--- config.mk ---
export PLATFORM = asap7
export DESIGN_NAME = arb_mux_reg
export DESIGN_NICKNAME = d
export VERILOG_FILES = /design/src/rtl/arb_mux_pkg.sv /design/src/rtl/rr_arbiter.sv /design/src/rtl/arb_mux_reg.sv
export SDC_FILE = /design/constraint.sdc
export NUM_CORES = 1
export LEC_CHECK = 0
export BUFFER_PORTS_ARGS = -buffer_cell BUFx2_ASAP7_75t_R
export CAP_MARGIN = 20
export CORE_MARGIN = 1.5
export CORE_UTILIZATION = 51
export CORNER = TC
export DETAILED_ROUTE_END_ITERATION = 12
export PLACE_DENSITY = 0.89
export SLEW_MARGIN = 20
export SYNTH_ARGS = -nofsm -noshare
export SYNTH_HDL_FRONTEND = slang
export SYNTH_SLANG_ARGS = --single-unit
--- constraint.sdc ---
# times in ps, capacitances in fF
create_clock -name clk -period 647 [get_ports clk]
set_clock_uncertainty 10 [all_clocks]
set_input_delay 64.7 -clock clk [delete_from_list [all_inputs] [get_ports clk]]
set_output_delay 64.7 -clock clk [all_outputs]
set_load 2 [all_outputs]
--- src/rtl/arb_mux_pkg.sv ---
// Shared types and search helper for the arbitrated, registered channel mux.
package arb_mux_pkg;

  typedef enum logic [1:0] {
    MODE_SEL,
    MODE_FIXED,
    MODE_RR
  } mode_e;

  // Upper bound on channel count that first_from can search.
  localparam int unsigned MaxCh   = 64;
  localparam int unsigned MaxIdxW = 6;

  typedef struct packed {
    logic               found;
    logic [MaxIdxW-1:0] idx;
  } first_t;

  // First set bit of valid, scanning upward from start and wrapping at n_ch.
  function automatic first_t first_from(input logic [MaxCh-1:0] valid,
                                        input int unsigned      start,
                                        input int unsigned      n_ch);
    first_t      res;
    int unsigned idx;
    res = '0;
    for (int unsigned k = 0; k < MaxCh; k++) begin
      idx = start + k;
      if (idx >= n_ch) idx = idx - n_ch;
      if ((k < n_ch) && !res.found && valid[idx[MaxIdxW-1:0]]) begin
        res.found = 1'b1;
        res.idx   = idx[MaxIdxW-1:0];
      end
    end
    return res;
  endfunction

endpackage

--- src/rtl/rr_arbiter.sv ---
// Round-robin arbiter: pointer register plus wrapping search from pointer + 1.
module rr_arbiter
  import arb_mux_pkg::*;
#(
  parameter int unsigned N_CH = 6
) (
  input  logic            clk,
  input  logic            reset_n,
  input  logic [N_CH-1:0] in_valid,
  input  logic            advance,
  output logic [N_CH-1:0] grant
);

  localparam int unsigned SEL_W = $clog2(N_CH);

  logic [SEL_W-1:0] ptr_q, ptr_d;
  logic [MaxCh-1:0] valid_ext;
  int unsigned      start;
  first_t           pick;
  logic             unused_pick;

  always_comb begin
    valid_ext               = '0;
    valid_ext[N_CH-1:0]     = in_valid;
    start                   = (32'(ptr_q) + 1 >= N_CH) ? 0 : 32'(ptr_q) + 1;
    pick                    = first_from(valid_ext, start, N_CH);
    grant                   = '0;
    if (pick.found) grant[pick.idx[SEL_W-1:0]] = 1'b1;
    // A found grant with advance asserted is always a completed transfer.
    ptr_d = (advance && pick.found) ? pick.idx[SEL_W-1:0] : ptr_q;
  end

  assign unused_pick = ^pick;

  always_ff @(posedge clk or negedge reset_n) begin
    if (!reset_n) ptr_q <= SEL_W'(N_CH - 1);
    else          ptr_q <= ptr_d;
  end

endmodule

--- src/rtl/arb_mux_reg.sv ---
// N-way channel mux with select/fixed/round-robin grant and a registered
// valid/ready output stage.
module arb_mux_reg
  import arb_mux_pkg::*;
#(
  parameter int unsigned WIDTH = 32,
  parameter int unsigned N_CH  = 6,
  parameter mode_e       MODE  = MODE_SEL
) (
  input  logic                       clk,
  input  logic                       reset_n,
  input  logic [N_CH-1:0][WIDTH-1:0] in_data,
  input  logic [N_CH-1:0]            in_valid,
  output logic [N_CH-1:0]            in_ready,
  input  logic [$clog2(N_CH)-1:0]    sel,
  output logic [WIDTH-1:0]           out_data,
  output logic                       out_valid,
  input  logic                       out_ready,
  output logic [$clog2(N_CH)-1:0]    out_sel,
  output logic                       sel_err
);

  localparam int unsigned SEL_W = $clog2(N_CH);

  logic             accept;
  logic [N_CH-1:0]  grant;
  logic             err_next;
  logic [SEL_W-1:0] gidx;
  logic             xfer;

  logic             valid_q, valid_d;
  logic [WIDTH-1:0] data_q, data_d;
  logic [SEL_W-1:0] osel_q, osel_d;
  logic             err_q, err_d;

  assign accept = !valid_q || out_ready;

  if (MODE == MODE_RR) begin : g_rr
    logic unused_rr;
    rr_arbiter #(.N_CH(N_CH)) u_rr (
      .clk      (clk),
      .reset_n  (reset_n),
      .in_valid (in_valid),
      .advance  (accept),
      .grant    (grant)
    );
    assign err_next  = 1'b0;
    assign unused_rr = ^sel;
  end else if (MODE == MODE_FIXED) begin : g_fixed
    first_t           pick;
    logic [MaxCh-1:0] valid_ext;
    logic             unused_fixed;
    always_comb begin
      valid_ext           = '0;
      valid_ext[N_CH-1:0] = in_valid;
      pick                = first_from(valid_ext, 0, N_CH);
      grant               = '0;
      if (pick.found) grant[pick.idx[SEL_W-1:0]] = 1'b1;
    end
    assign err_next     = 1'b0;
    assign unused_fixed = ^{pick, sel};
  end else begin : g_sel
    // Grant follows sel regardless of in_valid; out-of-range falls back to channel 0.
    always_comb begin
      grant    = '0;
      err_next = 1'b0;
      if (32'(sel) >= N_CH) begin
        grant[0] = 1'b1;
        err_next = 1'b1;
      end else begin
        grant[sel] = 1'b1;
      end
    end
  end

  always_comb begin
    gidx = '0;
    for (int unsigned i = 0; i < N_CH; i++) begin
      if (grant[i]) gidx = SEL_W'(i);
    end
  end

  assign in_ready = (reset_n && accept) ? grant : '0;
  assign xfer     = |(in_valid & in_ready);

  always_comb begin
    valid_d = valid_q;
    data_d  = data_q;
    osel_d  = osel_q;
    err_d   = err_q;
    if (xfer) begin
      valid_d = 1'b1;
      data_d  = in_data[gidx];
      osel_d  = gidx;
      err_d   = err_next;
    end else if (out_ready) begin
      valid_d = 1'b0;
    end
  end

  always_ff @(posedge clk or negedge reset_n) begin
    if (!reset_n) begin
      valid_q <= 1'b0;
      data_q  <= '0;
      osel_q  <= '0;
      err_q   <= 1'b0;
    end else begin
      valid_q <= valid_d;
      data_q  <= data_d;
      osel_q  <= osel_d;
      err_q   <= err_d;
    end
  end

  assign out_valid = valid_q;
  assign out_data  = data_q;
  assign out_sel   = osel_q;
  assign sel_err   = err_q;

endmodule

## After elaboration in Yosys (flattened, before gate mapping)

Index checks and enable logic that the tools add are counted.

| word-level totals | value |
|---|---|
| bits in registers | 37 |
| input bits | 204 |
| output and inout bits | 43 |
| word-level logic and storage cells | 30 |

| operators by class | value |
|---|---|
| $lt $le $gt $ge | 4 |
| multiplexer cells | 15 |
| bitwise gates (word level) | 1 |
| reduce and logical (&&, ||, !) cells | 6 |

Operators by type and width:

| operator | count |
|---|---|
| $bmux W32 S3 | 1 |
| $mux W32 | 1 |
| $mux W3 | 4 |
| $lt A3 B4 Y1 const B | 2 |
| $and A6 B6 Y6 | 1 |
| $mux W1 | 6 |
| $mux W6 | 1 |
| $reduce_or A6 Y1 | 1 |
| $mux W5 | 1 |
| $demux W1 S3 | 1 |
| $ge A3 B1 Y1 const B | 1 |
| $ge A3 B3 Y1 const B | 1 |
| $logic_and A1 B1 Y1 | 2 |
| $reduce_bool A2 Y1 | 1 |
| $logic_not A1 Y1 | 1 |
| $logic_or A1 B1 Y1 | 1 |

## Logic depth before layout (Yosys ltp)

Gate-level depths: netlist (run 1).

| logic depth | value |
|---|---|
| word-level depth | 12 |
| mapped depth | 8 |
| depth with buffers taken out | 5 |

## Least setup slack after synthesis (run 1)

Ideal clock, no wire load.

| path | value |
|---|---|
| path kind | reg2reg |
| start | register valid_q, in the netlist out_valid |
| end | register data_q[14], in the netlist out_data[14] |
| library setup time | 18.7 ps |
| arrival | 263.1 ps |
| required time | 618.3 ps |
| slack | 355.1 ps |
| cell stages (with the launch flop) | 7 |
| path buffers | 1 |
| clock period less this slack | 291.9 ps |
| path through | DFFASRHQNx1 -> OA21x2 -> AND4x2 -> AOI22x1 -> NAND3x2 -> BUFx6f -> AO21x2 |

| on the way | value |
|---|---|
| word-level cells in the longest chain between the ends | 6 |

Ends and longest elaborated chain:

| element | RTL line | RTL |
|---|---|---|
| start, declared | arb_mux_reg.sv:31 | `logic valid_q, valid_d;` |
| start signal, assigned | arb_mux_reg.sv:108 | `valid_q <= valid_d;` |
| $logic_not A1 Y1 | arb_mux_reg.sv:36 | `assign accept = !valid_q \|\| out_ready;` |
| $logic_or A1 B1 Y1 | arb_mux_reg.sv:36 |  |
| $logic_and A1 B1 Y1 | arb_mux_reg.sv:83 | `assign in_ready = (reset_n && accept) ? grant : '0;` |
| $mux W6 | arb_mux_reg.sv:83 |  |
| named net in_ready[5] | arb_mux_reg.sv:14 | `output logic [N_CH-1:0] in_ready,` |
| $and A6 B6 Y6 | arb_mux_reg.sv:84 | `assign xfer = \|(in_valid & in_ready);` |
| $reduce_or A6 Y1 | arb_mux_reg.sv:84 |  |
| end signal, assigned | arb_mux_reg.sv:109 | `data_q <= data_d;` |
| end, declared | arb_mux_reg.sv:32 | `logic [WIDTH-1:0] data_q, data_d;` |

The timed path passes the listed nets, and every way through them passes these cells.
A chain may end at the register's enable or synchronous reset.

## Final worst setup path (run 1)

| path | value |
|---|---|
| start | input reset_n |
| end | register data_q[10], in the netlist out_data[10] |

| on the way | value |
|---|---|
| word-level cells in the longest chain between the ends | 4 |

Ends and longest elaborated chain:

| element | RTL line | RTL |
|---|---|---|
| start, declared | arb_mux_reg.sv:11 | `input logic reset_n,` |
| $logic_and A1 B1 Y1 | arb_mux_reg.sv:83 |  |
| $mux W6 | arb_mux_reg.sv:83 |  |
| $and A6 B6 Y6 | arb_mux_reg.sv:84 |  |
| $reduce_or A6 Y1 | arb_mux_reg.sv:84 |  |

No other way between the ends.

==> results of run 1 <==
worst reg2reg max path: stages (launching register included):
cell         delay (ps)
DFFASRHQNx1          73
OA21x2               39
AND4x2               41
AOI22x1              29
BUFx3                52
NAND3x2             104
AO21x2               44
metal layers:
metal / vias to the layer above / share of wire, %
M1: 2210 / -
M2: 2964 / 31
M3: 575 / 43
M4: 118 / 17
M5: 0 / 8.3
M6: 0 / 0
M7: - / 0
final cells by class:
class | count | area (um2)
fill | 604 | 31.8
sequential | 37 | 14.0
inverter | 42 | 1.85
multi-input combinational | 354 | 37.0
tie | 37 | 1.62
tap | 76 | 2.22
timing repair buffer | 256 | 18.9
clock buffer | 7 | 0.612
power by group through the flow:
stage / registers [mW] / clock network, mW / logic, mW
after floorplan: 0.0941 / 0 / 0.110
after global placement: 0.0952 / 0 / 0.161
after detailed placement: 0.0957 / 0 / 0.162
after CTS: 0.0937 / 0.0353 / 0.163
after global routing: 0.0946 / 0.0371 / 0.171
final: 0.0938 / 0.0354 / 0.164
registers in the layout, summed over array words and instances (netlist names):
name       flops
out_data      32
sel_err        1
out_valid      1
out_sel        3
per-stage QoR:
step           utilization, %  power, mW  hold WS [ps]  instance area [um2]
2_1_floorplan               -      0.204          33.5                 58.4
3_3_place_gp             69.7      0.256          46.9                 75.3
3_5_place_dp             69.7      0.258          49.0                 75.3
4_1_cts                  70.3      0.292          2.13                 75.9
5_1_grt                  70.6      0.303          15.7                 76.3
6_report                 70.6      0.293          17.1                 76.3
logic make-up after synthesis:
group                  Yosys count  share of synthesized area, %
AOI/OAI and AO/OA              224                          43.8
and+or+nand+nor                130                          21.4
buffers and inverters           92                          10.0
DFF                             37                          24.7
other                            1                        0.0770
placed cells by master, fill, tap and decap left out:
master	n
OAI21x1	3
BUFx3	7
AND4x2	1
NAND3x2	1
AND3x1	16
AOI22x1	1
OA21x2	22
BUFx6f	2
NAND2x1	4
AO21x2	19
NOR2x1	1
AND4x1	36
OA22x2	42
AND2x2	69
AO22x1	32
INVx2	1
BUFx2	253
TIEHIx1	37
DFFASRHQNx1	37
AOI21x1	24
OR4x1	1
AO21x1	81
OR3x1	1
INVx1	41
BUFx8	1
worst max path at each step:
stage / start / endpoint / slack [ps] / cells past startpoint
global route: reset_n / out_data[10] / 189 / 9
finish: reset_n / out_data[10] / 201 / 9
global placement: reset_n / out_data[8] / 188 / 8
CTS: reset_n / out_data[10] / 231 / 8
floorplan: out_valid / out_data[14] / 355 / 6
detailed placement: reset_n / out_data[1] / 176 / 8
repair_timing:
item	4_1_cts	5_1_grt
endpoints found under the setup margin	0	0
hold buffers	0	1
endpoints found under the hold margin	0	1
==> flow_summary.toml, run 1 <==
[status]
outcome = "finished clean"

[drt]
avgRoutedWirePerCell_um = 2.38
drt-m2-wl_um = 596
dr_wl_m4_um = 330
viasPerCell = 7.25
wirelength_mm = 1.92
vias = 5867
first_pass_iters = 4
ant_nets = 0
routed-wl-m3_um = 835
drc = 0
drt_iter0_markers = 153

[critical_path]
cp_top_family = "buffers and inverters"
crit_slowest_cell = "NAND3x2"
cp-start-kind = "input port"
cp.required_ps = 672
rr_endpoint = "out_data[1]"
critPathBufInv = 4
crit-reg2reg-launch = "out_valid"
path_max_fanout = 36
path_cells = "BUFx2 -> BUFx2 -> BUFx3 -> OAI21x1 -> AOI21x1 -> AOI22x1 -> BUFx3 -> NAND3x2 -> AO21x2"
crit_type = "input port to flop"
r2r_setup_slack_ps = 241
max_stage_delay_ps = 96
endpoint_kind = "flop"
worst-r2r-cell-count = 6
arrival_ps = 470

[sta]
grt_setup_unrepaired = "no"
period_share_pct = 68.9
hold_violations = 0
tightest_slew_ps = 166
fmax_ghz = 2.24
setup_tns_ps = 0
max-slew-margin-rel_pct = 48.1
fin_ws_ps = 201
finalSetupViolCount = 0
slew_viol_final = 0
period_minus_slack_ps = 446

[clock_network]
cts-root-buf = "BUFx2"
cts_max_level = 2
tritoncts = "built"
cts_buffers = 5
cts.clk_slew.worst_paths_ps = 33
cts_resized = 0
cts_setup_buffers = 0
insertion_delay_ps = 52
cts.sinks = 37
cts_buffer_depth = 2

[power]
ir_drop_mv = 1.76
p_seq_share_pct = 32.0
p_per_area_nw_per_um2 = 3840
combPwrFrac_pct = 55.9
p_sw_mw = 0.106
swShare_pct = 36.0
clockPowerShare_pct = 12.1
p_leak_nw = 55.8
internal_power_mw = 0.187

[logic_synthesis]
yosysMostFrequentCell = "AO21x1"
ys_types = 22
yosysWarnings = 1
synth_cells = 484
synth_seq_cells = 37
syn_area_um2 = 56.8
syn_area_per_cell_um2 = 0.117
synthTopCellsByArea = "DFFASRHQNx1 25%, AO21x1 12%, OA22x2 11%"
ys_dominant_reg_cell = "DFFASRHQNx1"
synth_top_area_share_pct = 24.7
ys_top_cells_by_count = "81 x AO21x1, 69 x AND2x2, 47 x BUFx2"
yosys.area.top_type = "DFFASRHQNx1"
synthArstFlopShare_pct = 100
synth_sequential_area_ratio_pct = 24.7

[finish]
finalNetCount = 937
diodes = 0
syn2layout_area_growth_pct = 34.3
drive_gt1_share_pct = 57.0
fin_cells = 809

[placed_design]
place_inst = 799
pre_cts_ws_ps = 176
dp_hpwl_mm = 1.56
portBuffers = 246
gp_congestion = 0.579

[floorplan]
rows = 38
start_util_pct = 52.6
ioPinCount = 247
die_h_um = 13.6
core_um2 = 108
fp.dieW_um = 13.6
fp.dieArea_um2 = 184

[job]
cap_viol_max_count = 0

[global_route]
busiest_layer = "M2"
grt_max_degree = 63
grt_usage_pct = 12.1
grt_use_m4_pct = 6.36
m3_usage_pct = 22.7
first_global_vias = 5532
grt.overflow.total = 0
grt_pass1_wl_mm = 2.85
grtUsagem2_pct = 24.7

[hold_path]
holdCritPathClass = "input port to asynchronous set/reset pin"
Note: power is estimated with default switching activity, not from simulation.
==> run 2, diff against run 1 <==
CORE_UTILIZATION = 43   (was 51)
PLACE_DENSITY = 0.8   (was 0.89)
clock period = 404 ps   (was 647 ps; I/O delays follow)
==> run 2 against run 1 <==
Total power up 64%. Die area up 14%. Critical path depth down 3. Sequential share of layout area down 0.22 points. Core utilization down 11 points. Clock power up 87%. Sequential power up 60%. Register-to-register slack worse by 160 ps. Critical endpoint is now out_data[4]. Largest power group unchanged. Highest routed layer unchanged.
==> flow_summary.toml, run 2 (same netlist as run 1, synthesis figures left out) <==
[critical_path]
path_cells = "OA21x2 -> AND4x2 -> AOI22x1 -> NAND3x2 -> BUFx3 -> AOI21x1"
endpoint_kind = "flop"
crit_type = "flop to flop"
cp-start-kind = "flop"
cp.required_ps = 444
path_max_fanout = 30
arrival_ps = 367
crit_slowest_cell = "DFFASRHQNx1"
max_stage_delay_ps = 70

[hold_path]
holdCritPathClass = "input port to flop"

[clock_network]
cts.clk_slew.worst_paths_ps = 22
cts-root-buf = "BUFx4"
cts.sinks = 37
cts_buffer_depth = 2
cts_setup_buffers = 0
cts_max_level = 2
tritoncts = "built"
insertion_delay_ps = 55
cts_resized = 0
cts_buffers = 5

[sta]
period_share_pct = 81.0
setup_tns_ps = 0
tightest_slew_ps = 149
grt_setup_unrepaired = "no"
period_minus_slack_ps = 327
hold_violations = 0
slew_viol_final = 0
finalSetupViolCount = 0
max-slew-margin-rel_pct = 53.5
fmax_ghz = 3.06

[power]
power_mw = 0.481
swShare_pct = 36.4
ir_drop_mv = 1.97
combPwrFrac_pct = 55.1
p_sw_mw = 0.175
internal_power_mw = 0.306
p_seq_share_pct = 31.2
p_leak_nw = 56.7
p_per_area_nw_per_um2 = 6230
clockPowerShare_pct = 13.8

[drt]
vias = 5882
first_pass_iters = 4
viasPerCell = 7.13
dr_wl_m4_um = 296
avgRoutedWirePerCell_um = 2.41
drc = 0
wirelength_mm = 1.99
drt_iter0_markers = 223
drt-m2-wl_um = 671
routed-wl-m3_um = 869
ant_nets = 0

[finish]
mostFrequentLayoutCell = "BUFx2"
finalNetCount = 944
largest_reg_flops = 32
final_cell_mix = "248 x BUFx2, 81 x AO21x1, 69 x AND2x2"
syn2layout_area_growth_pct = 35.9
final_util_pct = 59.5
drive_gt1_share_pct = 57.5
diodes = 0

[global_route]
grt_pass1_wl_mm = 3.01
grt_usage_pct = 11.1
grt.overflow.total = 0
first_global_vias = 5640
grt_max_degree = 60

[status]
outcome = "finished clean"

[placed_design]
gp_congestion = 0.584
dp_hpwl_mm = 1.62
portBuffers = 246

[floorplan]
rows = 42
fp.dieArea_um2 = 210
start_util_pct = 43.8
fp.dieW_um = 14.5
die_h_um = 14.5
core_um2 = 130
ioPinCount = 247

[job]
cap_viol_max_count = 0
[run 2: power by group through the flow]
| stage | Combinational (mW) | Clock, mW | Sequential [mW] |
|---|---|---|---|
| 2_1_floorplan | 0.176 | 0 | 0.151 |
| 3_3_place_gp | 0.262 | 0 | 0.152 |
| 3_5_place_dp | 0.265 | 0 | 0.153 |
| 4_1_cts | 0.266 | 0.0666 | 0.150 |
| 5_1_grt | 0.277 | 0.0697 | 0.151 |
| 6_report | 0.265 | 0.0661 | 0.150 |
[run 2: worst max-delay path, delay by kind of cell (launching register included)]
kind,cells,cell delay (ps)
AO/OA/AOI/OAI,3,73
buffers and inverters,1,50
flip-flops,1,70
AND/OR/NAND/NOR,2,109
[run 2: final timing paths]
kind | start | end | slack [ps] | cells past startpoint
max | out_valid | out_data[4] | 77 | 6
min | out_ready | out_valid | 6 | 3
max reg2reg | out_valid | out_data[4] | 77 | 6
min reg2reg | out_sel[1] | out_sel[1] | 47 | 1
max in group asynchronous | reset_n | out_data[4] | 343 | 3
min in group asynchronous | reset_n | out_data[27] | 10 | 3
[run 2: final cells by class]
type	count	area [um2]
Clock buffer	6	0.583
Tie cell	37	1.62
Timing Repair Buffer	263	19.5
Tap cell	84	2.45
Multi-Input combinational cell	354	37.0
Fill cell	712	52.6
Inverter	42	1.85
Sequential cell	37	14.0
Clock inverter	2	0.175
[run 2: what timing repair did]
action	CTS	global route
endpoints found under the hold margin	15	0
hold buffers	1	0
setup endpoints to repair	0	0
[run 2: routing by layer]
metal / track usage [%] / vias to the layer above / share of wire, %
M7: 0 / - / 0
M6: 0 / 0 / 0
M5: 5.13 / 0 / 7.7
M4: 5.00 / 129 / 15
M3: 20.7 / 532 / 44
M2: 23.7 / 2996 / 34
M1: - / 2225 / -
[run 2: metrics by stage]
step / setup WS, ps / cell area (um2) / std cells / hold slack, ps
6_report: 76.8 / 77.2 / 825 / 6.04
3_5_place_dp: 72.1 / 76.4 / 816 / 47.8
3_3_place_gp: 79.6 / 76.4 / 816 / 47.6
5_1_grt: 66.3 / 77.2 / 825 / 4.23
4_1_cts: 79.0 / 77.2 / 825 / 5.21
2_1_floorplan: 112 / 58.4 / 520 / 9.24
==> run 3, diff against run 2 <==
ABC_AREA = 1   (was not set)
CORE_UTILIZATION = 46   (was 43)
clock period = 280 ps   (was 404 ps; I/O delays follow)
==> run 3 against run 2 <==
The run now ends with negative setup slack unresolved. Non-clock buffer count rose by 30. Hold slack got worse by 5.4 ps. Sequential share of layout area fell by 3.8 points. Core utilization rose by 4.8 points. Sequential cell count did not move. Register-to-register slack got worse by 95 ps. Sequential power rose by 43%. Count of clock-buffer cells in the layout rose by 1. Synthesized cell count rose by 19%. Total power rose by 74%. Critical path depth rose by 3. Routed wire length rose by 3.1%.
==> flow_summary.toml, run 3 <==
[drt]
drt_iter0_markers = 56
viasPerCell = 6.52
vias = 6236
ant_nets = 0
drc = 0
wirelength_mm = 2.05
avgRoutedWirePerCell_um = 2.15
first_pass_iters = 4

[power]
internal_power_mw = 0.478
ir_drop_mv = 2.96
p_per_area_nw_per_um2 = 8590
combPwrFrac_pct = 62.2
p_leak_nw = 75.6
p_sw_mw = 0.359
clockPowerShare_pct = 12.2
p_seq_share_pct = 25.6
swShare_pct = 42.8

[logic_synthesis]
yosysMostFrequentCell = "OAI21x1"
syn_area_um2 = 72.2
synth_top_area_share_pct = 19.4
ys_top_cells_by_count = "88 x OAI21x1, 74 x INVx1, 72 x NAND2x1"
synth_sequential_area_ratio_pct = 19.4
yosys.area.top_type = "DFFASRHQNx1"
yosysWarnings = 1
synthTopCellsByArea = "DFFASRHQNx1 19%, OAI21x1 14%, NAND3x1 14%"
synthArstFlopShare_pct = 100
syn_area_per_cell_um2 = 0.125
ys_types = 25
synth_seq_cells = 37
ys_dominant_reg_cell = "DFFASRHQNx1"
synth_cells = 577

[floorplan]
ioPinCount = 247
core_um2 = 152
rows = 45
fp.dieW_um = 15.5
fp.dieArea_um2 = 241
die_h_um = 15.5
start_util_pct = 47.7

[hold_path]
min_from = "in_data[29]"
worstHoldPathCells = 5
holdCritPathClass = "input port to flop"
holdPathEnd = "out_data[29]"

[sta]
tightest_slew_ps = 165
hold_violations = 0
period_share_pct = 107
fmax_ghz = 3.35
grt_setup_unrepaired = "yes"
fin_ws_ps = -18.2
whs_ps = 0.593
max-slew-margin-rel_pct = 48.5
period_minus_slack_ps = 298
finalSetupViolCount = 35
slew_viol_final = 0

[placed_design]
gp_congestion = 0.568
dp_hpwl_mm = 1.73
portBuffers = 246
placed_area_um2 = 94.9

[finish]
syn2layout_area_growth_pct = 34.8
final_util_pct = 64.3
finalNetCount = 1069
mostFrequentLayoutCell = "BUFx2"
multi_input_area_um2 = 50.2
stdcell_area_um2 = 97.4
drive_gt1_share_pct = 48.3
final_cell_mix = "248 x BUFx2, 88 x OAI21x1, 73 x INVx1"
nFillCells = 841
register_area_um2 = 14.0
largest_reg_flops = 32
diodes = 0

[critical_path]
crit_type = "flop to flop"
path_max_fanout = 34
r2r_setup_slack_ps = -18
arrival_ps = 326
crit_slowest_cell = "DFFASRHQNx1"
cp.required_ps = 307
rr_endpoint = "out_data[5]"
path_cells = "INVx3 -> AOI21x1 -> BUFx6f -> NAND3x1 -> NAND2x1 -> NOR2x2 -> BUFx24 -> NAND3x1 -> NAND2x2"
cp-start-kind = "flop"
crit-reg2reg-launch = "out_valid"
endpoint_kind = "flop"
max_stage_delay_ps = 67
crit_path_frequent_cell = "NAND3x1"
worst-r2r-cell-count = 9

[global_route]
grt_usage_pct = 9.98
grt.overflow.total = 0
m3_usage_pct = 17.3
grtUsagem2_pct = 20.7
busiest_layer = "M2"
grt_max_degree = 67
grt_use_m4_pct = 4.01
grt_pass1_wl_mm = 3.10
first_global_vias = 5940

[status]
violations = "negative setup slack"
outcome = "complete, but fails checks"

[clock_network]
cts.clk_slew.worst_paths_ps = 24
cts_buffer_depth = 2
cts-root-buf = "BUFx4"
cts_buffers = 5
cts.sinks = 37
cts_max_level = 2
tritoncts = "built"
insertion_delay_ps = 55

[job]
cap_viol_max_count = 0
## run 3: cell families after synthesis
kind of cell	after synthesis	synth area share, %
other cells	1	0.0605
flops	37	19.4
simple gates	208	37.0
compound gates	205	31.9
xor+xnor	1	0.222
buf+inv	125	11.4
## run 3: repair_timing
action,in CTS,in global routing
setup buffers,0,2
gates resized for setup,0,4
cloned,0,3
hold buffers,2,0
pin swaps,0,2
setup endpoints to repair,35,38
endpoints found under the hold margin,26,0
## run 3: worst max-delay path by stage
stage	endpoint	start	slack [ps]	cells after the start
floorplan	out_data[10]	out_valid	-35	10
global placement	out_data[19]	sel[1]	-4	11
detailed placement	out_sel[0]	out_valid	-8	10
CTS	out_data[30]	out_valid	-8	10
global route	out_data[0]	out_valid	-20	10
finish	out_data[5]	out_valid	-18	9
## run 3: power groups by stage
stage | Sequential (mW) | Clock [mW] | Combinational, mW
2_1_floorplan | 0.217 | 0 | 0.363
3_3_place_gp | 0.218 | 0 | 0.510
3_5_place_dp | 0.219 | 0 | 0.514
4_1_cts | 0.214 | 0.102 | 0.516
5_1_grt | 0.216 | 0.107 | 0.547
6_report | 0.214 | 0.102 | 0.521
## run 3: metal layers
layer	share of wire (%)	routed length (um)
M2	34	699
M3	42	857
M4	11	225
M5	13	270
M6	0	0
M7	0	0
## run 3: layout make-up
| type | instances | area share, % |
|---|---|---|
| tie cells | 37 | 1.66 |
| multi-input cells | 414 | 51.6 |
| well taps | 90 | 2.70 |
| flip-flops and latches | 37 | 14.4 |
| clock buffers | 7 | 0.779 |
| repair buffers | 293 | 25.3 |
| inverters | 77 | 3.56 |
| clock inverters | 1 | 0.0749 |
## run 3: critical path, delay by kind of cell, from the launching register on
family / cells / cell delay [ps]
compound gates: 1 / 13
simple gates: 5 / 98
flops: 1 / 67
buf+inv: 3 / 71
## run 3: per-stage QoR
stage | setup WS, ps | power [mW] | setup TNS [ps] | instances
4_1_cts | -8.42 | 0.832 | -187 | 951
3_3_place_gp | -3.90 | 0.728 | -29.4 | 941
2_1_floorplan | -34.8 | 0.580 | -1088 | 613
3_5_place_dp | -7.86 | 0.732 | -159 | 941
6_report | -18.2 | 0.837 | -397 | 956
5_1_grt | -20.3 | 0.870 | -626 | 956
